Note: the PDK is modified. The flow below ran on ASAP7 with modified .lib files, in which the cells' delays, pin capacitances and power were randomly rescaled. The results are therefore not those of the original ASAP7. The other PDK files (.lef, .gds, wire RC) are unchanged.

### config.mk
export PLATFORM = asap7
export DESIGN_NAME = mmio_uart_tx
export DESIGN_NICKNAME = d
export VERILOG_FILES = /design/src/rtl/mmio_uart_tx.sv
export SDC_FILE = /design/constraint.sdc
export NUM_CORES = 1
export LEC_CHECK = 0
export BUFFER_PORTS_ARGS = -buffer_cell BUFx2_ASAP7_75t_R
export CAP_MARGIN = 20
export CORE_UTILIZATION = 49
export CORNER = WC
export DETAILED_ROUTE_END_ITERATION = 10
export PLACE_DENSITY = 0.73
export SLEW_MARGIN = 20
export SYNTH_ARGS = -nofsm -noshare
export SYNTH_HDL_FRONTEND = slang
export SYNTH_SLANG_ARGS = --single-unit
export WC_NLDM_LIB_FILES = /design/modified/asap7sc7p5t_AO_RVT_SS_nldm_211120.lib /design/modified/asap7sc7p5t_INVBUF_RVT_SS_nldm_220122.lib /design/modified/asap7sc7p5t_OA_RVT_SS_nldm_211120.lib /design/modified/asap7sc7p5t_SIMPLE_RVT_SS_nldm_211120.lib /design/modified/asap7sc7p5t_SEQ_RVT_SS_nldm_220123.lib
### constraint.sdc
# times in ps, capacitances in fF
create_clock -name clk_i -period 2720 [get_ports clk_i]
set_input_delay 0 -clock clk_i [delete_from_list [all_inputs] [get_ports clk_i]]
set_output_delay 0 -clock clk_i [all_outputs]
set_load 2 [all_outputs]
### src/rtl/mmio_uart_tx.sv
// Memory-mapped 8N1 UART transmitter: byte-wide bus window at BASE_ADDR, transmit FIFO,
// programmable baud divider and a level interrupt when everything has drained.
module mmio_uart_tx #(
  parameter logic [15:0] BASE_ADDR  = 16'hFF00,
  parameter logic [15:0] CLK_DIV    = 16'd434,
  parameter int          FIFO_DEPTH = 8
) (
  input  logic        clk_i,
  input  logic        rst_i,
  input  logic [15:0] address_i,
  input  logic [7:0]  data_i,
  input  logic        we_i,
  output logic [7:0]  data_o,
  output logic        sel_o,
  output logic        tx_o,
  output logic        irq_o
);
  localparam int PW = $clog2(FIFO_DEPTH);
  localparam int CW = PW + 1;
  localparam logic [CW-1:0] DEPTH_C = CW'(FIFO_DEPTH);

  localparam logic [1:0] OFF_TXDATA = 2'd0;
  localparam logic [1:0] OFF_STATUS = 2'd1;
  localparam logic [1:0] OFF_DIVLO  = 2'd2;
  localparam logic [1:0] OFF_DIVHI  = 2'd3;

  typedef enum logic [1:0] {
    ST_IDLE  = 2'd0,
    ST_START = 2'd1,
    ST_DATA  = 2'd2,
    ST_STOP  = 2'd3
  } state_e;

  state_e        state_q, state_d;
  logic [7:0]    mem_q [FIFO_DEPTH];
  logic [PW-1:0] wptr_q, wptr_d;
  logic [PW-1:0] rptr_q, rptr_d;
  logic [CW-1:0] count_q, count_d;
  logic          ovf_q, ovf_d;
  logic [15:0]   div_q, div_d;
  logic [15:0]   bdiv_q, bdiv_d;
  logic [15:0]   cnt_q, cnt_d;
  logic [2:0]    idx_q, idx_d;
  logic [7:0]    shift_q, shift_d;
  logic          tx_q, tx_d;
  logic          irq_q, irq_d;
  logic          sel_q, sel_d;
  logic [7:0]    rdata_q, rdata_d;

  logic          hit_s, wr_s, rd_s;
  logic [1:0]    off_s;
  logic          full_s, empty_s;
  logic          push_req_s, push_s, pop_s, ovf_set_s;
  logic [15:0]   eff_div_s;
  logic [7:0]    status_s;

  function automatic logic [3:0] sat_count(input logic [CW-1:0] c);
    logic [31:0] w;
    w = 32'(c);
    if (w > 32'd15) begin
      return 4'hF;
    end else begin
      return w[3:0];
    end
  endfunction

  assign hit_s      = (address_i[15:2] == BASE_ADDR[15:2]);
  assign off_s      = address_i[1:0];
  assign wr_s       = we_i & hit_s;
  assign rd_s       = ~we_i & hit_s;
  assign full_s     = (count_q == DEPTH_C);
  assign empty_s    = (count_q == {CW{1'b0}});
  assign push_req_s = wr_s & (off_s == OFF_TXDATA);
  // A pop on the same edge frees the slot, so a push into a full FIFO still lands.
  assign push_s     = push_req_s & (~full_s | pop_s);
  assign ovf_set_s  = push_req_s & full_s & ~pop_s;
  assign eff_div_s  = (div_q < 16'd2) ? 16'd2 : div_q;
  assign status_s   = {sat_count(count_q), ovf_q, (state_q != ST_IDLE), empty_s, full_s};

  // Transmit FSM next-state, bit timing and serial line value.
  always_comb begin
    state_d = state_q;
    cnt_d   = cnt_q;
    idx_d   = idx_q;
    shift_d = shift_q;
    bdiv_d  = bdiv_q;
    pop_s   = 1'b0;
    tx_d    = 1'b1;
    case (state_q)
      ST_IDLE: begin
        if (!empty_s) begin
          pop_s   = 1'b1;
          shift_d = mem_q[rptr_q];
          bdiv_d  = eff_div_s;
          cnt_d   = eff_div_s - 16'd1;
          state_d = ST_START;
        end else begin
          state_d = ST_IDLE;
        end
      end
      ST_START: begin
        if (cnt_q == 16'd0) begin
          state_d = ST_DATA;
          cnt_d   = bdiv_q - 16'd1;
          idx_d   = 3'd0;
        end else begin
          cnt_d = cnt_q - 16'd1;
        end
      end
      ST_DATA: begin
        if (cnt_q == 16'd0) begin
          cnt_d = bdiv_q - 16'd1;
          if (idx_q == 3'd7) begin
            state_d = ST_STOP;
          end else begin
            idx_d   = idx_q + 3'd1;
            shift_d = {1'b0, shift_q[7:1]};
          end
        end else begin
          cnt_d = cnt_q - 16'd1;
        end
      end
      ST_STOP: begin
        if (cnt_q == 16'd0) begin
          if (!empty_s) begin
            pop_s   = 1'b1;
            shift_d = mem_q[rptr_q];
            bdiv_d  = eff_div_s;
            cnt_d   = eff_div_s - 16'd1;
            state_d = ST_START;
          end else begin
            state_d = ST_IDLE;
          end
        end else begin
          cnt_d = cnt_q - 16'd1;
        end
      end
      default: begin
        state_d = ST_IDLE;
      end
    endcase
    case (state_d)
      ST_START: tx_d = 1'b0;
      ST_DATA:  tx_d = shift_d[0];
      default:  tx_d = 1'b1;
    endcase
  end

  // FIFO bookkeeping, register writes, read-data mux and interrupt level.
  always_comb begin
    wptr_d  = wptr_q;
    rptr_d  = rptr_q;
    count_d = count_q;
    ovf_d   = ovf_q;
    div_d   = div_q;
    rdata_d = 8'h00;
    sel_d   = rd_s;
    if (push_s) begin
      wptr_d = wptr_q + PW'(1);
    end else begin
      wptr_d = wptr_q;
    end
    if (pop_s) begin
      rptr_d = rptr_q + PW'(1);
    end else begin
      rptr_d = rptr_q;
    end
    case ({push_s, pop_s})
      2'b10:   count_d = count_q + CW'(1);
      2'b01:   count_d = count_q - CW'(1);
      default: count_d = count_q;
    endcase
    if (ovf_set_s) begin
      ovf_d = 1'b1;
    end else if (wr_s && (off_s == OFF_STATUS) && data_i[3]) begin
      ovf_d = 1'b0;
    end else begin
      ovf_d = ovf_q;
    end
    if (wr_s && (off_s == OFF_DIVLO)) begin
      div_d = {div_q[15:8], data_i};
    end else if (wr_s && (off_s == OFF_DIVHI)) begin
      div_d = {data_i, div_q[7:0]};
    end else begin
      div_d = div_q;
    end
    if (rd_s) begin
      case (off_s)
        OFF_STATUS: rdata_d = status_s;
        OFF_DIVLO:  rdata_d = div_q[7:0];
        OFF_DIVHI:  rdata_d = div_q[15:8];
        default:    rdata_d = 8'h00;
      endcase
    end else begin
      rdata_d = 8'h00;
    end
    irq_d = (count_d == {CW{1'b0}}) && (state_d == ST_IDLE);
  end

  // State and output registers.
  always_ff @(posedge clk_i or posedge rst_i) begin
    if (rst_i) begin
      state_q <= ST_IDLE;
      wptr_q  <= {PW{1'b0}};
      rptr_q  <= {PW{1'b0}};
      count_q <= {CW{1'b0}};
      ovf_q   <= 1'b0;
      div_q   <= CLK_DIV;
      bdiv_q  <= CLK_DIV;
      cnt_q   <= 16'd0;
      idx_q   <= 3'd0;
      shift_q <= 8'h00;
      tx_q    <= 1'b1;
      irq_q   <= 1'b1;
      sel_q   <= 1'b0;
      rdata_q <= 8'h00;
    end else begin
      state_q <= state_d;
      wptr_q  <= wptr_d;
      rptr_q  <= rptr_d;
      count_q <= count_d;
      ovf_q   <= ovf_d;
      div_q   <= div_d;
      bdiv_q  <= bdiv_d;
      cnt_q   <= cnt_d;
      idx_q   <= idx_d;
      shift_q <= shift_d;
      tx_q    <= tx_d;
      irq_q   <= irq_d;
      sel_q   <= sel_d;
      rdata_q <= rdata_d;
    end
  end

  // FIFO storage.
  always_ff @(posedge clk_i or posedge rst_i) begin
    if (rst_i) begin
      for (int i = 0; i < FIFO_DEPTH; i++) begin
        mem_q[i] <= 8'h00;
      end
    end else if (push_s) begin
      mem_q[wptr_q] <= data_i;
    end
  end

  assign data_o = rdata_q;
  assign sel_o  = sel_q;
  assign tx_o   = tx_q;
  assign irq_o  = irq_q;

endmodule

### asap7_excerpts/config.mk
# From asap7/config.mk (excerpt)
# The design's config.mk overrides what is set with ?=.
export DONT_USE_CELLS          = *x1p*_ASAP7* *xp*_ASAP7*
export DONT_USE_CELLS          += SDF* ICG*
export PLACE_DENSITY ?= 0.60
export MIN_ROUTING_LAYER       ?= M2
export MIN_CLK_ROUTING_LAYER   ?= M4
export MAX_ROUTING_LAYER       ?= M7
### asap7_excerpts/tech.lef
# From asap7/lef/asap7_tech_1x_201209.lef (excerpt)
LAYER M1
  TYPE ROUTING ;
  DIRECTION VERTICAL ;
  PITCH 0.036 ;
  WIDTH 0.018 ;
END M1
LAYER M2
  TYPE ROUTING ;
  DIRECTION HORIZONTAL ;
  WIDTH 0.018 ;
  PITCH 0.045 0.036 ;
END M2
LAYER M3
  TYPE ROUTING ;
  DIRECTION VERTICAL ;
  PITCH 0.036 ;
  WIDTH 0.018 ;
END M3
LAYER M4
  TYPE ROUTING ;
  DIRECTION HORIZONTAL ;
  PITCH 0.048 ;
  WIDTH 0.024 ;
END M4
LAYER M5
  TYPE ROUTING ;
  DIRECTION VERTICAL ;
  PITCH 0.048 ;
  WIDTH 0.024 ;
END M5
LAYER M6
  TYPE ROUTING ;
  DIRECTION HORIZONTAL ;
  PITCH 0.064 ;
  WIDTH 0.032 ;
END M6
LAYER M7
  TYPE ROUTING ;
  DIRECTION VERTICAL ;
  PITCH 0.064 ;
  WIDTH 0.032 ;
  TYPE ROUTING ;
  DIRECTION VERTICAL ;
END M7
# From asap7/lef/asap7sc7p5t_28_R_1x_220121a.lef (excerpt)
SITE asap7sc7p5t
  CLASS CORE ;
  SIZE 0.054 BY 0.270 ;
END asap7sc7p5t
### asap7_excerpts/setRC.tcl
# From asap7/setRC.tcl (excerpt)
# kohm/um and fF/um, for estimates until the routed wires are extracted.
set_layer_rc -layer M2 -resistance 4.62311E-02 -capacitance 1.84542E-01
set_layer_rc -layer M3 -resistance 3.63251E-02 -capacitance 1.53955E-01
set_layer_rc -layer M4 -resistance 2.03083E-02 -capacitance 1.89434E-01
set_layer_rc -layer M5 -resistance 1.93005E-02 -capacitance 1.71593E-01
set_layer_rc -layer M6 -resistance 1.18619E-02 -capacitance 1.76146E-01
set_layer_rc -layer M7 -resistance 1.25311E-02 -capacitance 1.47030E-01
set_wire_rc -signal -resistance 3.23151E-02 -capacitance 1.73323E-01
set_wire_rc -clock -resistance 5.13971E-02 -capacitance 1.44549E-01
### asap7_excerpts/modified/cells.lib
/* modified .lib (not the original values) */
/* An excerpt, not the whole library; the values are the modified ones that the flow read. It holds,
   for a selection of cell families, the type with the most instances after synthesis of run 1. Some
   cells of the worst setup path after synthesis of run 1 are included. Delay tables are given for
   some arcs of that path, cut to the rows and columns near its slews and loads. Of an arc's
   conditions, only those that set its delay on the path are kept. The other tables are samples, cut
   to their first index points. Units and nominal conditions, the same in each file, are given once.
   Other cells, attributes and tables are omitted. */
/* /design/modified/asap7sc7p5t_AO_RVT_SS_nldm_211120.lib (modified) */
library (asap7sc7p5t_AO_RVT_SS_nldm_211120) {
  delay_model : table_lookup;
  capacitive_load_unit (1,ff);
  leakage_power_unit : "1pW";
  time_unit : "1ps";
  voltage_unit : "1V";
  input_threshold_pct_fall : 50;
  input_threshold_pct_rise : 50;
  nom_voltage : 0.63;
  output_threshold_pct_fall : 50;
  output_threshold_pct_rise : 50;
  slew_lower_threshold_pct_fall : 10;
  slew_lower_threshold_pct_rise : 10;
  slew_upper_threshold_pct_fall : 90;
  slew_upper_threshold_pct_rise : 90;
  lu_table_template (delay_template_7x7_x1) {
    variable_1 : input_net_transition;
    variable_2 : total_output_net_capacitance;
  }
  cell (AO21x1_ASAP7_75t_R) {
    area : 0.08748;
    leakage_power () {
      value : 2281.67;
    }
    pin (Y) {
      direction : output;
      function : "(A1 * A2) + (B)";
      max_capacitance : 46.08;
    }
    pin (A1) {
      direction : input;
      capacitance : 0.612262;
    }
    pin (A2) {
      direction : input;
      capacitance : 0.62862;
    }
    pin (B) {
      direction : input;
      capacitance : 0.629678;
    }
  }
  cell (AOI22x1_ASAP7_75t_R) {
    area : 0.1458;
    pin (Y) {
      direction : output;
      function : "(!A1 * !B1) + (!A1 * !B2) + (!A2 * !B1) + (!A2 * !B2)";
      max_capacitance : 46.08;
      timing () {
        related_pin : "B2";
        timing_sense : negative_unate;
        timing_type : combinational;
        when : "(!A1 * !A2 * B1)";
        cell_fall (delay_template_7x7_x1) {
          index_1 ("20, 40, 80");
          index_2 ("1.44, 2.88");
          values ( \
            "16.0236, 20.86", \
            "20.9442, 26.2241", \
            "27.9178, 34.9671" \
          );
        }
      }
    }
    pin (A1) {
      direction : input;
      capacitance : 1.17531;
    }
    pin (A2) {
      direction : input;
      capacitance : 1.33529;
    }
    pin (B1) {
      direction : input;
      capacitance : 1.07234;
    }
    pin (B2) {
      direction : input;
      capacitance : 1.23564;
    }
  }
}
/* /design/modified/asap7sc7p5t_INVBUF_RVT_SS_nldm_220122.lib (modified) */
library (asap7sc7p5t_INVBUF_RVT_SS_nldm_211120) {
  lu_table_template (delay_template_7x7_x1) {
    variable_1 : input_net_transition;
    variable_2 : total_output_net_capacitance;
  }
  cell (BUFx2_ASAP7_75t_R) {
    area : 0.0729;
    leakage_power () {
      value : 2149.93;
    }
    pin (Y) {
      direction : output;
      function : "A";
      max_capacitance : 92.16;
    }
    pin (A) {
      direction : input;
      capacitance : 0.521695;
    }
  }
  cell (BUFx3_ASAP7_75t_R) {
    area : 0.08748;
    pin (Y) {
      direction : output;
      function : "A";
      max_capacitance : 92.16;
      timing () {
        related_pin : "A";
        timing_sense : positive_unate;
        timing_type : combinational;
        cell_fall (delay_template_7x7_x1) {
          index_1 ("5, 10, 20, 40");
          index_2 ("2.88, 5.76, 11.52");
          values ( \
            "29.8794, 35.8827, 46.4507", \
            "31.6076, 37.5863, 48.1783", \
            "35.4849, 41.4782, 52.079", \
            "42.8275, 48.8434, 59.4398" \
          );
        }
      }
    }
    pin (A) {
      direction : input;
      capacitance : 0.605338;
    }
  }
  cell (INVx1_ASAP7_75t_R) {
    area : 0.04374;
    leakage_power () {
      value : 1004.16;
    }
    pin (Y) {
      direction : output;
      function : "!A";
      max_capacitance : 46.08;
      timing () {
        related_pin : "A";
        timing_sense : negative_unate;
        timing_type : combinational;
        cell_rise (delay_template_7x7_x1) {
          index_1 ("5, 10, 20");
          index_2 ("0.72, 1.44, 2.88");
          values ( \
            "10.6316, 15.6469, 25.5502", \
            "12.5249, 17.5749, 27.4895", \
            "16.2747, 21.4308, 31.3677" \
          );
        }
      }
    }
    pin (A) {
      direction : input;
      capacitance : 0.694519;
    }
  }
}
/* /design/modified/asap7sc7p5t_OA_RVT_SS_nldm_211120.lib (modified) */
library (asap7sc7p5t_OA_RVT_SS_nldm_211120) {
  lu_table_template (delay_template_7x7_x1) {
    variable_1 : input_net_transition;
    variable_2 : total_output_net_capacitance;
  }
  power_lut_template (power_template_7x7_x1) {
    variable_1 : input_transition_time;
    variable_2 : total_output_net_capacitance;
  }
  cell (OA21x2_ASAP7_75t_R) {
    area : 0.10206;
    leakage_power () {
      value : 3394.12;
    }
    pin (Y) {
      direction : output;
      function : "(A1 * B) + (A2 * B)";
      max_capacitance : 92.16;
      timing () {
        related_pin : "B";
        timing_sense : positive_unate;
        timing_type : combinational;
        when : "(A1 * !A2)";
        cell_rise (delay_template_7x7_x1) {
          index_1 ("10, 20, 40");
          index_2 ("1.44, 2.88, 5.76");
          values ( \
            "22.5874, 26.5775, 33.5677", \
            "24.3142, 28.3119, 35.3043", \
            "27.7294, 31.7248, 38.7159" \
          );
        }
      }
      internal_power () {
        related_pin : "B";
        when : "(!A1 * A2)";
        rise_power (power_template_7x7_x1) {
          index_1 ("5, 10");
          index_2 ("1.44, 2.88, 5.76");
          values ( \
            "0.144537, 0.150886, 0.156802", \
            "0.142514, 0.14864, 0.154658" \
          );
        }
      }
    }
    pin (A1) {
      direction : input;
      capacitance : 0.605346;
    }
    pin (A2) {
      direction : input;
      capacitance : 0.64065;
    }
    pin (B) {
      direction : input;
      capacitance : 0.627297;
    }
  }
}
/* /design/modified/asap7sc7p5t_SIMPLE_RVT_SS_nldm_211120.lib (modified) */
library (asap7sc7p5t_SIMPLE_RVT_SS_nldm_211120) {
  lu_table_template (delay_template_7x7_x1) {
    variable_1 : input_net_transition;
    variable_2 : total_output_net_capacitance;
  }
  power_lut_template (power_template_7x7_x1) {
    variable_1 : input_transition_time;
    variable_2 : total_output_net_capacitance;
  }
  cell (AND3x1_ASAP7_75t_R) {
    area : 0.08748;
    leakage_power () {
      value : 1869.67;
    }
    pin (Y) {
      direction : output;
      function : "(A * B * C)";
      max_capacitance : 46.08;
    }
    pin (A) {
      direction : input;
      capacitance : 0.499288;
    }
    pin (B) {
      direction : input;
      capacitance : 0.465131;
    }
    pin (C) {
      direction : input;
      capacitance : 0.464412;
    }
  }
  cell (AND5x1_ASAP7_75t_R) {
    area : 0.11664;
    pin (Y) {
      direction : output;
      function : "(A * B * C * D * E)";
      max_capacitance : 368.64;
      timing () {
        related_pin : "A";
        timing_sense : positive_unate;
        timing_type : combinational;
        cell_rise (delay_template_7x7_x1) {
          index_1 ("80, 160, 320");
          index_2 ("5.76, 11.52, 23.04");
          values ( \
            "65.9533, 90.1485, 137.48", \
            "75.1283, 99.9142, 147.401", \
            "88.8973, 113.437, 161.347" \
          );
        }
      }
    }
    pin (A) {
      direction : input;
      capacitance : 0.437732;
    }
    pin (B) {
      direction : input;
      capacitance : 0.394108;
    }
    pin (C) {
      direction : input;
      capacitance : 0.392903;
    }
    pin (D) {
      direction : input;
      capacitance : 0.392641;
    }
    pin (E) {
      direction : input;
      capacitance : 0.42724;
    }
  }
  cell (FAx1_ASAP7_75t_R) {
    area : 0.20412;
    leakage_power () {
      value : 2730.37;
    }
    pin (CON) {
      direction : output;
      function : "(!A * !B) + (!A * !CI) + (!B * !CI)";
      max_capacitance : 46.08;
      timing () {
        related_pin : "A";
        timing_sense : negative_unate;
        timing_type : combinational;
        cell_rise (delay_template_7x7_x1) {
          index_1 ("5, 10");
          index_2 ("0.72, 1.44");
          values ( \
            "31.9265, 42.1401", \
            "33.7915, 44.0363" \
          );
        }
      }
    }
    pin (SN) {
      direction : output;
      function : "(A * B * !CI) + (A * !B * CI) + (!A * B * CI) + (!A * !B * !CI)";
      max_capacitance : 46.08;
    }
    pin (A) {
      direction : input;
      capacitance : 1.96726;
    }
    pin (B) {
      direction : input;
      capacitance : 2.15253;
    }
    pin (CI) {
      direction : input;
      capacitance : 1.63344;
    }
  }
  cell (NAND2x1_ASAP7_75t_R) {
    area : 0.08748;
    leakage_power () {
      value : 1356.47;
    }
    pin (Y) {
      direction : output;
      function : "(!A) + (!B)";
      max_capacitance : 46.08;
      timing () {
        related_pin : "B";
        timing_sense : negative_unate;
        timing_type : combinational;
        cell_rise (delay_template_7x7_x1) {
          index_1 ("20, 40");
          index_2 ("0.72, 1.44");
          values ( \
            "15.9687, 20.3109", \
            "21.026, 26.7428" \
          );
        }
      }
      internal_power () {
        related_pin : "B";
        rise_power (power_template_7x7_x1) {
          index_1 ("5, 10");
          index_2 ("0.72, 1.44");
          values ( \
            "0.236896, 0.244306", \
            "0.227167, 0.236445" \
          );
        }
      }
    }
    pin (A) {
      direction : input;
      capacitance : 0.813911;
    }
    pin (B) {
      direction : input;
      capacitance : 0.813511;
    }
  }
  cell (NOR2x1_ASAP7_75t_R) {
    area : 0.08748;
    leakage_power () {
      value : 1284.9;
    }
    pin (Y) {
      direction : output;
      function : "(!A * !B)";
      max_capacitance : 46.08;
      timing () {
        related_pin : "A";
        timing_sense : negative_unate;
        timing_type : combinational;
        cell_rise (delay_template_7x7_x1) {
          index_1 ("5, 10");
          index_2 ("0.72, 1.44, 2.88");
          values ( \
            "13.6658, 18.2229, 27.2376", \
            "15.2653, 19.8562, 28.9079" \
          );
        }
      }
    }
    pin (A) {
      direction : input;
      capacitance : 0.789772;
    }
    pin (B) {
      direction : input;
      capacitance : 0.802749;
    }
  }
  cell (OR3x1_ASAP7_75t_R) {
    area : 0.08748;
    leakage_power () {
      value : 1273.84;
    }
    pin (Y) {
      direction : output;
      function : "(A) + (B) + (C)";
      max_capacitance : 46.08;
    }
    pin (A) {
      direction : input;
      capacitance : 0.444835;
    }
    pin (B) {
      direction : input;
      capacitance : 0.413831;
    }
    pin (C) {
      direction : input;
      capacitance : 0.414253;
    }
  }
  cell (OR5x2_ASAP7_75t_R) {
    area : 0.13122;
    pin (Y) {
      direction : output;
      function : "(A) + (B) + (C) + (D) + (E)";
      max_capacitance : 92.16;
      timing () {
        related_pin : "D";
        timing_sense : positive_unate;
        timing_type : combinational;
        cell_fall (delay_template_7x7_x1) {
          index_1 ("20, 40");
          index_2 ("1.44, 2.88");
          values ( \
            "103.764, 113.273", \
            "107.605, 117.137" \
          );
        }
      }
    }
    pin (A) {
      direction : input;
      capacitance : 0.390726;
    }
    pin (B) {
      direction : input;
      capacitance : 0.349979;
    }
    pin (C) {
      direction : input;
      capacitance : 0.348641;
    }
    pin (D) {
      direction : input;
      capacitance : 0.35054;
    }
    pin (E) {
      direction : input;
      capacitance : 0.381122;
    }
  }
  cell (TIEHIx1_ASAP7_75t_R) {
    area : 0.04374;
    leakage_power () {
      value : 1.50093;
    }
    pin (H) {
      direction : output;
      function : "1";
    }
  }
  cell (XNOR2x2_ASAP7_75t_R) {
    area : 0.16038;
    leakage_power () {
      value : 3378.36;
    }
    pin (Y) {
      direction : output;
      function : "(A * B) + (!A * !B)";
      max_capacitance : 92.16;
      timing () {
        related_pin : "A";
        timing_sense : positive_unate;
        timing_type : combinational;
        when : "B";
        cell_rise (delay_template_7x7_x1) {
          index_1 ("5, 10");
          index_2 ("1.44, 2.88");
          values ( \
            "25.4585, 30.1568", \
            "26.515, 31.215" \
          );
        }
      }
    }
    pin (A) {
      direction : input;
      capacitance : 0.857081;
    }
    pin (B) {
      direction : input;
      capacitance : 0.815851;
    }
  }
}
/* /design/modified/asap7sc7p5t_SEQ_RVT_SS_nldm_220123.lib (modified) */
library (asap7sc7p5t_SEQ_RVT_SS_nldm_220123) {
  lu_table_template (delay_template_7x7) {
    variable_1 : input_net_transition;
    variable_2 : total_output_net_capacitance;
  }
  power_lut_template (passive_power_template_7x1) {
    variable_1 : input_transition_time;
  }
  cell (DFFASRHQNx1_ASAP7_75t_R) {
    area : 0.37908;
    leakage_power () {
      value : 4524.96;
    }
    pin (QN) {
      direction : output;
      function : "IQN";
      max_capacitance : 46.08;
      timing () {
        related_pin : "CLK";
        timing_sense : non_unate;
        timing_type : rising_edge;
        cell_rise (delay_template_7x7) {
          index_1 ("5, 10");
          index_2 ("2.88, 5.76");
          values ( \
            "116.429, 143.207", \
            "118.653, 145.429" \
          );
        }
      }
    }
    pin (CLK) {
      direction : input;
      capacitance : 0.377564;
      internal_power () {
        when : "(!D * !RESETN * !SETN * !QN)";
        rise_power (passive_power_template_7x1) {
          index_1 ("5, 10, 20");
          values ( \
            "0.326893, 0.324472, 0.320637" \
          );
        }
      }
    }
    pin (D) {
      direction : input;
      capacitance : 0.459196;
    }
    pin (RESETN) {
      direction : input;
      capacitance : 0.612502;
    }
    pin (SETN) {
      direction : input;
      capacitance : 0.892977;
    }
    ff (IQN,IQNN) {
      clear : "!SETN";
      clocked_on : "CLK";
      next_state : "!D";
      preset : "!RESETN";
    }
  }
}
The following results are with the modified .lib, not the original.
The excerpt's cells in the synthesized netlist of run 1
{ "synth_cells_by_type": {"columns": ["cell", "count", "area_um2"], "rows": [
  ["DFFASRHQNx1", 147, 55.725],
  ["NAND2x1", 137, 11.985],
  ["OA21x2", 110, 11.227],
  ["INVx1", 86, 3.762],
  ["BUFx2", 45, 3.280],
  ["AO21x1", 44, 3.849],
  ["AND3x1", 41, 3.587],
  ["XNOR2x2", 31, 4.972],
  ["OR3x1", 24, 2.100],
  ["NOR2x1", 18, 1.575],
  ["BUFx3", 12, 1.050],
  ["AND5x1", 6, 0.700],
  ["AOI22x1", 3, 0.437],
  ["OR5x2", 2, 0.262],
  ["FAx1", 1, 0.204],
  ["TIEHIx1", 1, 0.044],
  ["other types (21)", 180, 21.126],
  ["all cells", 888, 125.884]
]} }

Slew, load and delay along the worst setup path after synthesis of run 1
OpenSTA, ideal clock, no wires.
{ "synth_path_start": {"kind": "reg-to-reg", "launch_clock_arrival_ps": 0.0} }
{ "synth_path_arcs": {"columns": ["cell", "pins", "edge_in_out", "input_transition_ps", "output_load_fF", "arc_delay_ps"], "rows": [
  ["DFFASRHQNx1", "CLK -> QN", "rise -> rise", 0.0, 4.64, 130.6],
  ["AND5x1", "A -> Y", "rise -> rise", 103.0, 2.76, 55.9],
  ["AND5x1", "E -> Y", "rise -> rise", 35.2, 1.69, 45.2],
  ["AOI22x1", "B2 -> Y", "rise -> fall", 25.6, 2.24, 20.2],
  ["AND3x1", "C -> Y", "fall -> fall", 28.4, 0.96, 20.2],
  ["BUFx3", "A -> Y", "fall -> fall", 10.0, 4.80, 35.6],
  ["OR5x2", "D -> Y", "fall -> fall", 24.8, 0.61, 99.2],
  ["BUFx3", "A -> Y", "fall -> fall", 32.3, 5.49, 45.4],
  ["BUFx3", "A -> Y", "fall -> fall", 27.3, 6.74, 46.0],
  ["NAND2x1", "B -> Y", "fall -> rise", 31.5, 0.63, 18.2],
  ["OA21x2", "B -> Y", "rise -> rise", 28.7, 0.46, 23.1]
]} }
{ "synth_path_end": {"arrival_ps": 539.6, "required_time_ps": 2680.6, "slack_ps": 2141.0} }

The following results are with the modified .lib, not the original.
==> qor.txt, run 1 <==
final count of negative-setup-slack endpoints = 0
Die Span Y = 18.03 um
CP cell instances = INVx1 -> AND5x1 -> AOI22x1 -> AND3x1 -> OR5x1 -> BUFx3 -> BUFx3 -> NAND2x1 -> OA21x2 -> BUFx2
top cell family by delay on the critical path = simple AND/OR/NAND/NOR gates
Slew HR = 22.94%
most frequent cells in the layout = DFFASRHQNx1 (147), TIEHIx1 (147), NAND2x1 (137)
HPWL after DPL = 1718 um
gr usage total = 9.756%
VDD IR max = 0.0004219 V
CTS tree = built
crit-path max FO = 13
initial DRC count = 209
#FFs+latches synth = 147
total of max-cap violations = 0
CP endpoint kind = register
Buffers on Ports = 37
final WL = 2608 um
Worst-Margin Slew = 246.6 ps
Worst path most repeated cell = BUFx3
synthesis-to-layout area growth = 15.51%
fin nets = 1141
clock tree buffer depth = 2
setup ws final = 2004 ps
Die ar. = 325.0 um^2
Avg WL per Cell = 2.096 um
Worst-path clk slew = 26 ps
number of global-route vias before repair = 8103
critical path type = reg2reg
largest net degree at the start of global routing = 65
Leakage Power = 2146 nW
post-synthesis cell count = 888
routed vias/inst = 7.269
Ys Warns = 1
Clock Latency Late Sink = 143 ps
Clock Sinks = 147
status = complete, no violations
worst min-delay path class = in2reg
diodes inserted = 0
share of cells above drive strength 1 = 34.55%
Min Hold Slack = 2.877 ps
CP bufs+invs = 4
Std-Cell Rows = 59
post-layout util = 57.11%
worst endpoint data arrival time = 818 ps
RD Place Congestion = 0.5628
CP max stage cell = DFFASRHQNx1
first-pass GRT wire length = 4072 um
syn avg cell area = 0.1418 um^2
Post-CTS Setup Repair Bufs = 0
mapped cell area = 125.9 um^2
sequential fraction of the synthesis area = 44.27%
number of iterations in the first detailed-routing pass = 4
io pins = 38
final hold viol count = 0
setup_tns = 0 ps
Max Freq = 1398 MHz
RSZ-0062 raised after global routing = false
Clock Skew = 18.24 ps
pre-CTS setup slack = 2051 ps
Initial Utilization = 49.44%
min Tclk post-route = 715.6 ps
Most used DFF post-synth = DFFASRHQNx1
Core Region = 254.6 um^2
Slew Limit Fails = 0
via count = 9043
H-tree Lvls = 4
root buffer cell = BUFx4
multi-input logic area = 60.42 um^2
crit path launch type = register
Remaining DRCs = 0
Post-synth ARST share = 100.0%
Worst path max stage delay = 166 ps
pwr dens = 861.5 mW/mm^2
Register Area = 55.72 um^2
Die W = 18.03 um
grt ovf = 0
CTS Buf Count = 17
Synth cell types = 37
Routed Antenna Nets = 0
Tcrit/Tclk final = 26.31%
final-layout fill cell count = 1309
critical path required time = 2823 ps
## timing repair
item / 4_1_cts / 5_1_grt
setup endpoints to repair: 0 / 0
gates resized for setup: 0 / 0
hold buffers: 70 / 2
hold endpoints to repair: 119 / 10
## synth_stat cells, drive strengths merged (18+ instances only)
| cell type | n | share of area, % |
|---|---|---|
| AO21 | 44 | 3.1 |
| AND2 | 25 | 1.7 |
| INV | 86 | 3.0 |
| AOI21 | 26 | 2.4 |
| NOR2 | 18 | 1.3 |
| XNOR2 | 31 | 3.9 |
| NAND2 | 137 | 9.5 |
| OA211 | 41 | 3.8 |
| BUF | 66 | 4.7 |
| OA21 | 110 | 8.9 |
| DFFASRHQN | 147 | 44 |
| AND3 | 41 | 2.8 |
| OR3 | 24 | 1.7 |
## kinds of logic (layout without fill, tap and decap cells)
group	Yosys count	in the layout	share of synthesized area, %
flip-flops	147	147	44.27
XOR/XNOR	35	35	4.459
AND/OR/NAND/NOR	296	296	21.37
adder cells (fa/ha/maj)	1	1	0.1621
buffers and inverters	152	244	7.702
other	1	147	0.03475
AO/OA/AOI/OAI	256	256	22.01
## worst paths after layout
kind / from / endpoint / slack (ps) / cells after the start
worst max-delay path: state_q[1] / mem_q[9] / 2004 / 10
worst min-delay path: address_i[10] / wptr_q[0] / 3 / 6
max in group asynchronous: rst_i / div_q[1] / 2536 / 7
min in group asynchronous: rst_i / mem_q[30] / 8 / 7
worst max register to register: state_q[1] / mem_q[9] / 2004 / 10
worst min register to register: shift_q[7] / shift_q[7] / 100 / 1
## state kept, by name, indices dropped and copies added, names as in the netlist, 2 cells and up
signal	flops
data_o	8
div_q	16
shift_q	8
idx_q	3
rptr_q	3
state_q	2
bdiv_q	16
cnt_q	16
wptr_q	3
mem_q	64
count_q	4
## worst min-delay path: stages
cell and delay [ps]:
BUFx2 24, AND4x1 14, NAND2x1 12, OR5x1 86
OAI21x1 19, AND2x2 19
## layout make-up
type,instances,area share [%]
Clock buffer,22,3.369
Clock inverter,10,0.6117
Inverter,86,2.607
Multi-Input combinational cell,588,41.55
Sequential cell,147,38.32
Tap cell,118,2.366
Tie cell,147,4.422
Timing Repair Buffer,126,6.748
## power by group
| group | switching (mW) | internal, mW |
|---|---|---|
| logic | 0.00337 | 0.00206 |
| registers | 0.000139 | 0.0619 |
| clock network | 0.0210 | 0.0346 |
## routing by layer
layer	global-route usage (%)	vias to the layer above	wire length (um)
M2	22.80	5088	943
M6	0	0	0
M5	2.154	0	54
M3	20.50	581	1351
M4	2.240	62	259
M1	-	3312	-
M7	0	-	0
## per-stage QoR
step | std cells | power (mW) | instance area (um^2)
finish | 1244 | 0.1253 | 145.4
CTS | 1232 | 0.1250 | 144.0
detailed placement | 1130 | 0.06960 | 133.1
global route | 1244 | 0.1274 | 145.4
floorplan | 1034 | 0.06948 | 132.3
global placement | 1130 | 0.06959 | 133.1
No activity file was read; power rests on OpenSTA's default activity.
==> inputs of run 2 (changes only) <==
--- a/config.mk
+++ b/config.mk
@@ -10,7 +10,7 @@
 export CORE_UTILIZATION = 49
 export CORNER = WC
 export DETAILED_ROUTE_END_ITERATION = 10
-export PLACE_DENSITY = 0.73
+export PLACE_DENSITY = 0.75
 export SLEW_MARGIN = 20
 export SYNTH_ARGS = -nofsm -noshare
 export SYNTH_HDL_FRONTEND = slang
==> constraint.sdc (replaced) <==
# times in ps, capacitances in fF
create_clock -name clk_i -period 620 [get_ports clk_i]
set_input_delay 0 -clock clk_i [delete_from_list [all_inputs] [get_ports clk_i]]
set_output_delay 0 -clock clk_i [all_outputs]
set_load 2 [all_outputs]
The following results are with the modified .lib, not the original.
==> run 2 against run 1 <==
Compared with the run above: critical path depth shrank 2; clock skew down 5.6 ps; routed wire length rose by 1.3%; die area stayed put; first-iteration DRC count grew 22%; combinational power increased to 3.6 times the previous value; final cell count up 0.32%; largest power group unchanged; core utilization is 0.052 points lower; power increased to 4.3 times the previous value.
==> qor.txt, run 2 (synthesized netlist as in run 1, its figures left out) <==
status = complete, no violations
total of max-cap violations = 0
reg2reg end = mem_q[39]
H-tree Lvls = 4
CP bufs+invs = 1
Post-Layout Inst Area = 145.3 um^2
M2 wire length = 924 um
final-layout fill cell count = 1336
Post-CTS Setup Repair Bufs = 0
Routed Antenna Nets = 0
max reg flops = 64
Core Region = 254.6 um^2
critical path type = reg2reg
worst endpoint data arrival time = 688 ps
clock tree buffer depth = 2
CP max stage cell = OR5x2
logic gate share of total power = 4.7%
share of cells above drive strength 1 = 34.78%
multi-input logic area = 60.42 um^2
Initial Utilization = 49.44%
initial DRC count = 256
critical path required time = 722 ps
CP endpoint kind = register
CTS tree = built
Std-Cell Rows = 59
Remaining DRCs = 0
post-layout util = 57.05%
Switch Pwr = 0.1104 mW
clock power share = 44.3%
largest net degree at the start of global routing = 69
min Tclk post-route = 586.2 ps
final WL = 2642 um
first-pass GRT wire length = 4130 um
setup ws final = 33.80 ps
CTS Buf Count = 17
Buffers on Ports = 37
reg2reg setup slack = 34 ps
number of iterations in the first detailed-routing pass = 4
Die ar. = 325.0 um^2
Slew Limit Fails = 0
crit path launch type = register
Biggest register = mem_q
fin nets = 1145
setup_tns = 0 ps
Reg power frac = 51.0%
non-filler cells, final = 1248
number of global-route vias before repair = 8113
crit path from = cnt_q[1]
Avg WL per Cell = 2.117 um
worst min-delay path class = in2reg
Min Hold Slack = 11.46 ps
Clock Skew = 12.63 ps
RSZ-0062 raised after global routing = false
routed vias/inst = 7.280
HPWL after DPL = 1780 um
WL M3 = 1378 um
root buffer cell = BUFx4
synthesis-to-layout area growth = 15.40%
top cell family by delay on the critical path = simple AND/OR/NAND/NOR gates
most frequent cells in the layout = DFFASRHQNx1 (147), TIEHIx1 (147), NAND2x1 (137)
RD Place Congestion = 0.5722
Int Power = 0.4216 mW
Slew HR = 35.90%
CP cell instances = AND5x1 -> AND5x1 -> AOI22x1 -> AND3x1 -> OR5x2 -> NAND2x1 -> OA21x2 -> BUFx2
worst min-delay path startpoint = address_i[10]
final hold viol count = 0
top layer in use = M5
io pins = 38
Tcrit/Tclk final = 94.55%
total power = 0.5341 mW
Clock Sinks = 147
VDD IR max = 0.002031 V
grt ovf = 0
Die Span Y = 18.03 um
gr usage total = 9.934%
R2R cell count = 8
Die W = 18.03 um
WHS Endpoint = wptr_q[0]
Worst-Margin Slew = 205.1 ps
Max Freq = 1706 MHz
final count of negative-setup-slack endpoints = 0
Clock Latency Late Sink = 139 ps
placed inst area = 134.5 um^2
crit-path max FO = 16
pwr dens = 3677 mW/mm^2
DR WL M4 = 277 um
Register Area = 55.72 um^2
Worst-path clk slew = 29 ps
Worst path most repeated cell = AND5x1
dpl cells = 1149
Hold Crit Depth = 6
Leakage Power = 2140 nW
pre-CTS setup slack = 68.65 ps
FF-to-FF Start = cnt_q[1]
Hold-fix buffers, CTS = 65
diodes inserted = 0
Worst path max stage delay = 163 ps
via count = 9085
Sw Ratio = 20.67%
## run 2: changes by cell type in the layout (fill, tap and decap cells not counted), sizes merged
cell,previous run,this run
CKINVDC,0,1
BUF,148,151
## run 2: area by class of cell
class | count | area share [%]
clock buffer | 21 | 3.071
clock inverter | 11 | 0.9033
inverter | 86 | 2.640
multi-input combinational | 588 | 41.59
sequential | 147 | 38.36
tap | 118 | 2.369
tie | 147 | 4.426
timing repair buffer | 130 | 6.644
## run 2: tightest hold or removal path, cell delays in order
cell and delay, ps:
BUFx2 24, AND4x1 14, NAND2x1 13, OR5x1 92, OAI21x1 20, AND2x2 19
## run 2: worst max-delay path by stage
stage	to	slack [ps]	cells after the start
floorplan	mem_q[32]	41	10
global placement	mem_q[35]	77	7
detailed placement	mem_q[46]	69	7
CTS	mem_q[39]	40	8
global route	mem_q[39]	21	8
finish	mem_q[39]	34	8
## run 2: layer usage
metal / global-route usage [%] / vias up
M5: 2.117 / 0
M1: - / 3320
M4: 1.855 / 67
M6: 0 / 0
M7: 0 / -
M3: 21.18 / 601
M2: 23.29 / 5097
## run 2: power by group through the flow
stage	registers (mW)	clock network [mW]	logic [mW]
after floorplan	0.281	0	0.0155
after global placement	0.280	0	0.0194
after detailed placement	0.280	0	0.0195
after CTS	0.273	0.237	0.0244
after global routing	0.272	0.245	0.0265
final	0.273	0.237	0.0250
==> inputs of run 3 (changes only) <==
--- a/config.mk
+++ b/config.mk
@@ -11,6 +11,7 @@
 export CORNER = WC
 export DETAILED_ROUTE_END_ITERATION = 10
 export PLACE_DENSITY = 0.75
+export REMOVE_ABC_BUFFERS = 1
 export SLEW_MARGIN = 20
 export SYNTH_ARGS = -nofsm -noshare
 export SYNTH_HDL_FRONTEND = slang
The following results are with the modified .lib, not the original.
==> run 3 against run 2 <==
Compared with the run above: register-to-register slack improved by 3 ps; sequential cell count did not move; first-iteration DRC count fell by 30%; combinational power fell by 2%; critical path type unchanged; power fell by 3.4%; count of clock-buffer cells in the layout fell by 2; clock skew fell by 2.3 ps.
==> qor.txt, run 3 (synthesized netlist as in run 1, its figures left out) <==
Switch Pwr = 0.1083 mW
critical path type = reg2reg
HPWL after DPL = 1728 um
critical path required time = 718 ps
reg2reg setup slack = 37 ps
Std-Cell Rows = 59
Leakage Power = 2141 nW
Biggest register = mem_q
Int Power = 0.4053 mW
Max Freq = 1714 MHz
via count = 8929
CP endpoint kind = register
H-tree Lvls = 4
clock power share = 42.4%
Min Hold Slack = 1.272 ps
Remaining DRCs = 0
max reg flops = 64
Clock Sinks = 147
number of iterations in the first detailed-routing pass = 4
io pins = 38
status = complete, no violations
diodes inserted = 0
crit path launch type = register
Routed Antenna Nets = 0
Sw Ratio = 20.99%
pwr dens = 3562 mW/mm^2
VDD IR max = 0.001794 V
worst min-delay path class = in2async
Reg power frac = 52.9%
Die ar. = 325.0 um^2
initial DRC count = 180
worst endpoint data arrival time = 682 ps
RD Place Congestion = 0.5757
CTS resizes = 0
total of max-cap violations = 0
synthesis-to-layout area growth = 15.03%
final count of negative-setup-slack endpoints = 0
Register Area = 55.72 um^2
most frequent cells in the layout = DFFASRHQNx1 (147), TIEHIx1 (147), NAND2x1 (137)
Worst-Margin Slew = 230.5 ps
Tcrit/Tclk final = 94.11%
Hold-fix buffers, CTS = 64
Buffers on Ports = 37
routed vias/inst = 7.149
clock tree buffer depth = 2
Die Span Y = 18.03 um
Post-CTS Setup Repair Bufs = 0
logic gate share of total power = 4.7%
share of cells above drive strength 1 = 34.84%
Initial Utilization = 49.44%
grt ovf = 0
R2R cell count = 8
Core Region = 254.6 um^2
number of global-route vias before repair = 8070
first-pass GRT wire length = 4097 um
Slew Limit Fails = 0
CTS Buf Count = 17
Worst-path clk slew = 25 ps
fin nets = 1146
largest net degree at the start of global routing = 68
gr usage total = 9.739%
Die W = 18.03 um
final WL = 2570 um
min Tclk post-route = 583.5 ps
Slew HR = 27.97%
final hold viol count = 0
crit-path max FO = 14
RSZ-0062 raised after global routing = false
Clock Skew = 10.28 ps
final-layout fill cell count = 1303
Avg WL per Cell = 2.058 um
root buffer cell = BUFx4
Clock Latency Late Sink = 136 ps
CTS tree = built
multi-input logic area = 60.42 um^2
setup_tns = 0 ps
==> run 3: final cells by class <==
| cell class | count | share of cell area (%) |
|---|---|---|
| Clock inverter | 13 | 0.8457 |
| Tie cell | 147 | 4.440 |
| Multi-Input combinational cell | 588 | 41.72 |
| Timing Repair Buffer | 131 | 6.836 |
| Inverter | 86 | 2.618 |
| Tap cell | 118 | 2.376 |
| Sequential cell | 147 | 38.48 |
| Clock buffer | 19 | 2.678 |
==> run 3: critical path, stage by stage, from the launching register on <==
cell,delay [ps]
DFFASRHQNx1,138
AND5x1,58
AND5x1,46
AOI22x1,19
AND3x1,38
OR4x1,152
NAND2x1,39
OA21x2,26
BUFx2,26
==> run 3: final timing paths <==
path | start | to
setup / recovery | cnt_q[1] | mem_q[57]
hold / removal | rst_i | cnt_q[3]
setup reg to reg | cnt_q[1] | mem_q[57]
hold reg to reg | shift_q[7] | shift_q[7]
max in group asynchronous | rst_i | bdiv_q[7]
min in group clk_i | address_i[1] | data_o[2]
==> run 3: through the flow <==
step	instances	area, um^2	total power, mW	utilization (%)	setup WS, ps
after floorplan	968	126.3	0.2949	-	-283.9
after global placement	1153	135.0	0.2990	53.03	74.86
after detailed placement	1153	135.0	0.2991	53.03	65.65
after CTS	1249	144.8	0.5163	56.87	44.60
after global routing	1249	144.8	0.5256	56.87	20.40
final	1249	144.8	0.5158	56.87	36.51
==> run 3: layer usage <==
metal  share of wire [%]  vias to the layer above  routed length (um)  GRT usage [%]
M7                     0                        -                   0              0
M6                  0.39                        0                  10              0
M5                   2.1                        4                  55          1.955
M4                    10                       63                 269          2.216
M3                    51                      565                1315          20.16
M2                    36                     4975                 919          23.31
M1                     -                     3322                   -              -
==> run 3: power groups by stage <==
stage               sequential [mW]  combinational (mW)  clock [mW]
floorplan                     0.283              0.0123           0
global placement              0.279              0.0196           0
detailed placement            0.279              0.0197           0
CTS                           0.273              0.0240       0.220
global route                  0.272              0.0261       0.227
finish                        0.273              0.0244       0.219
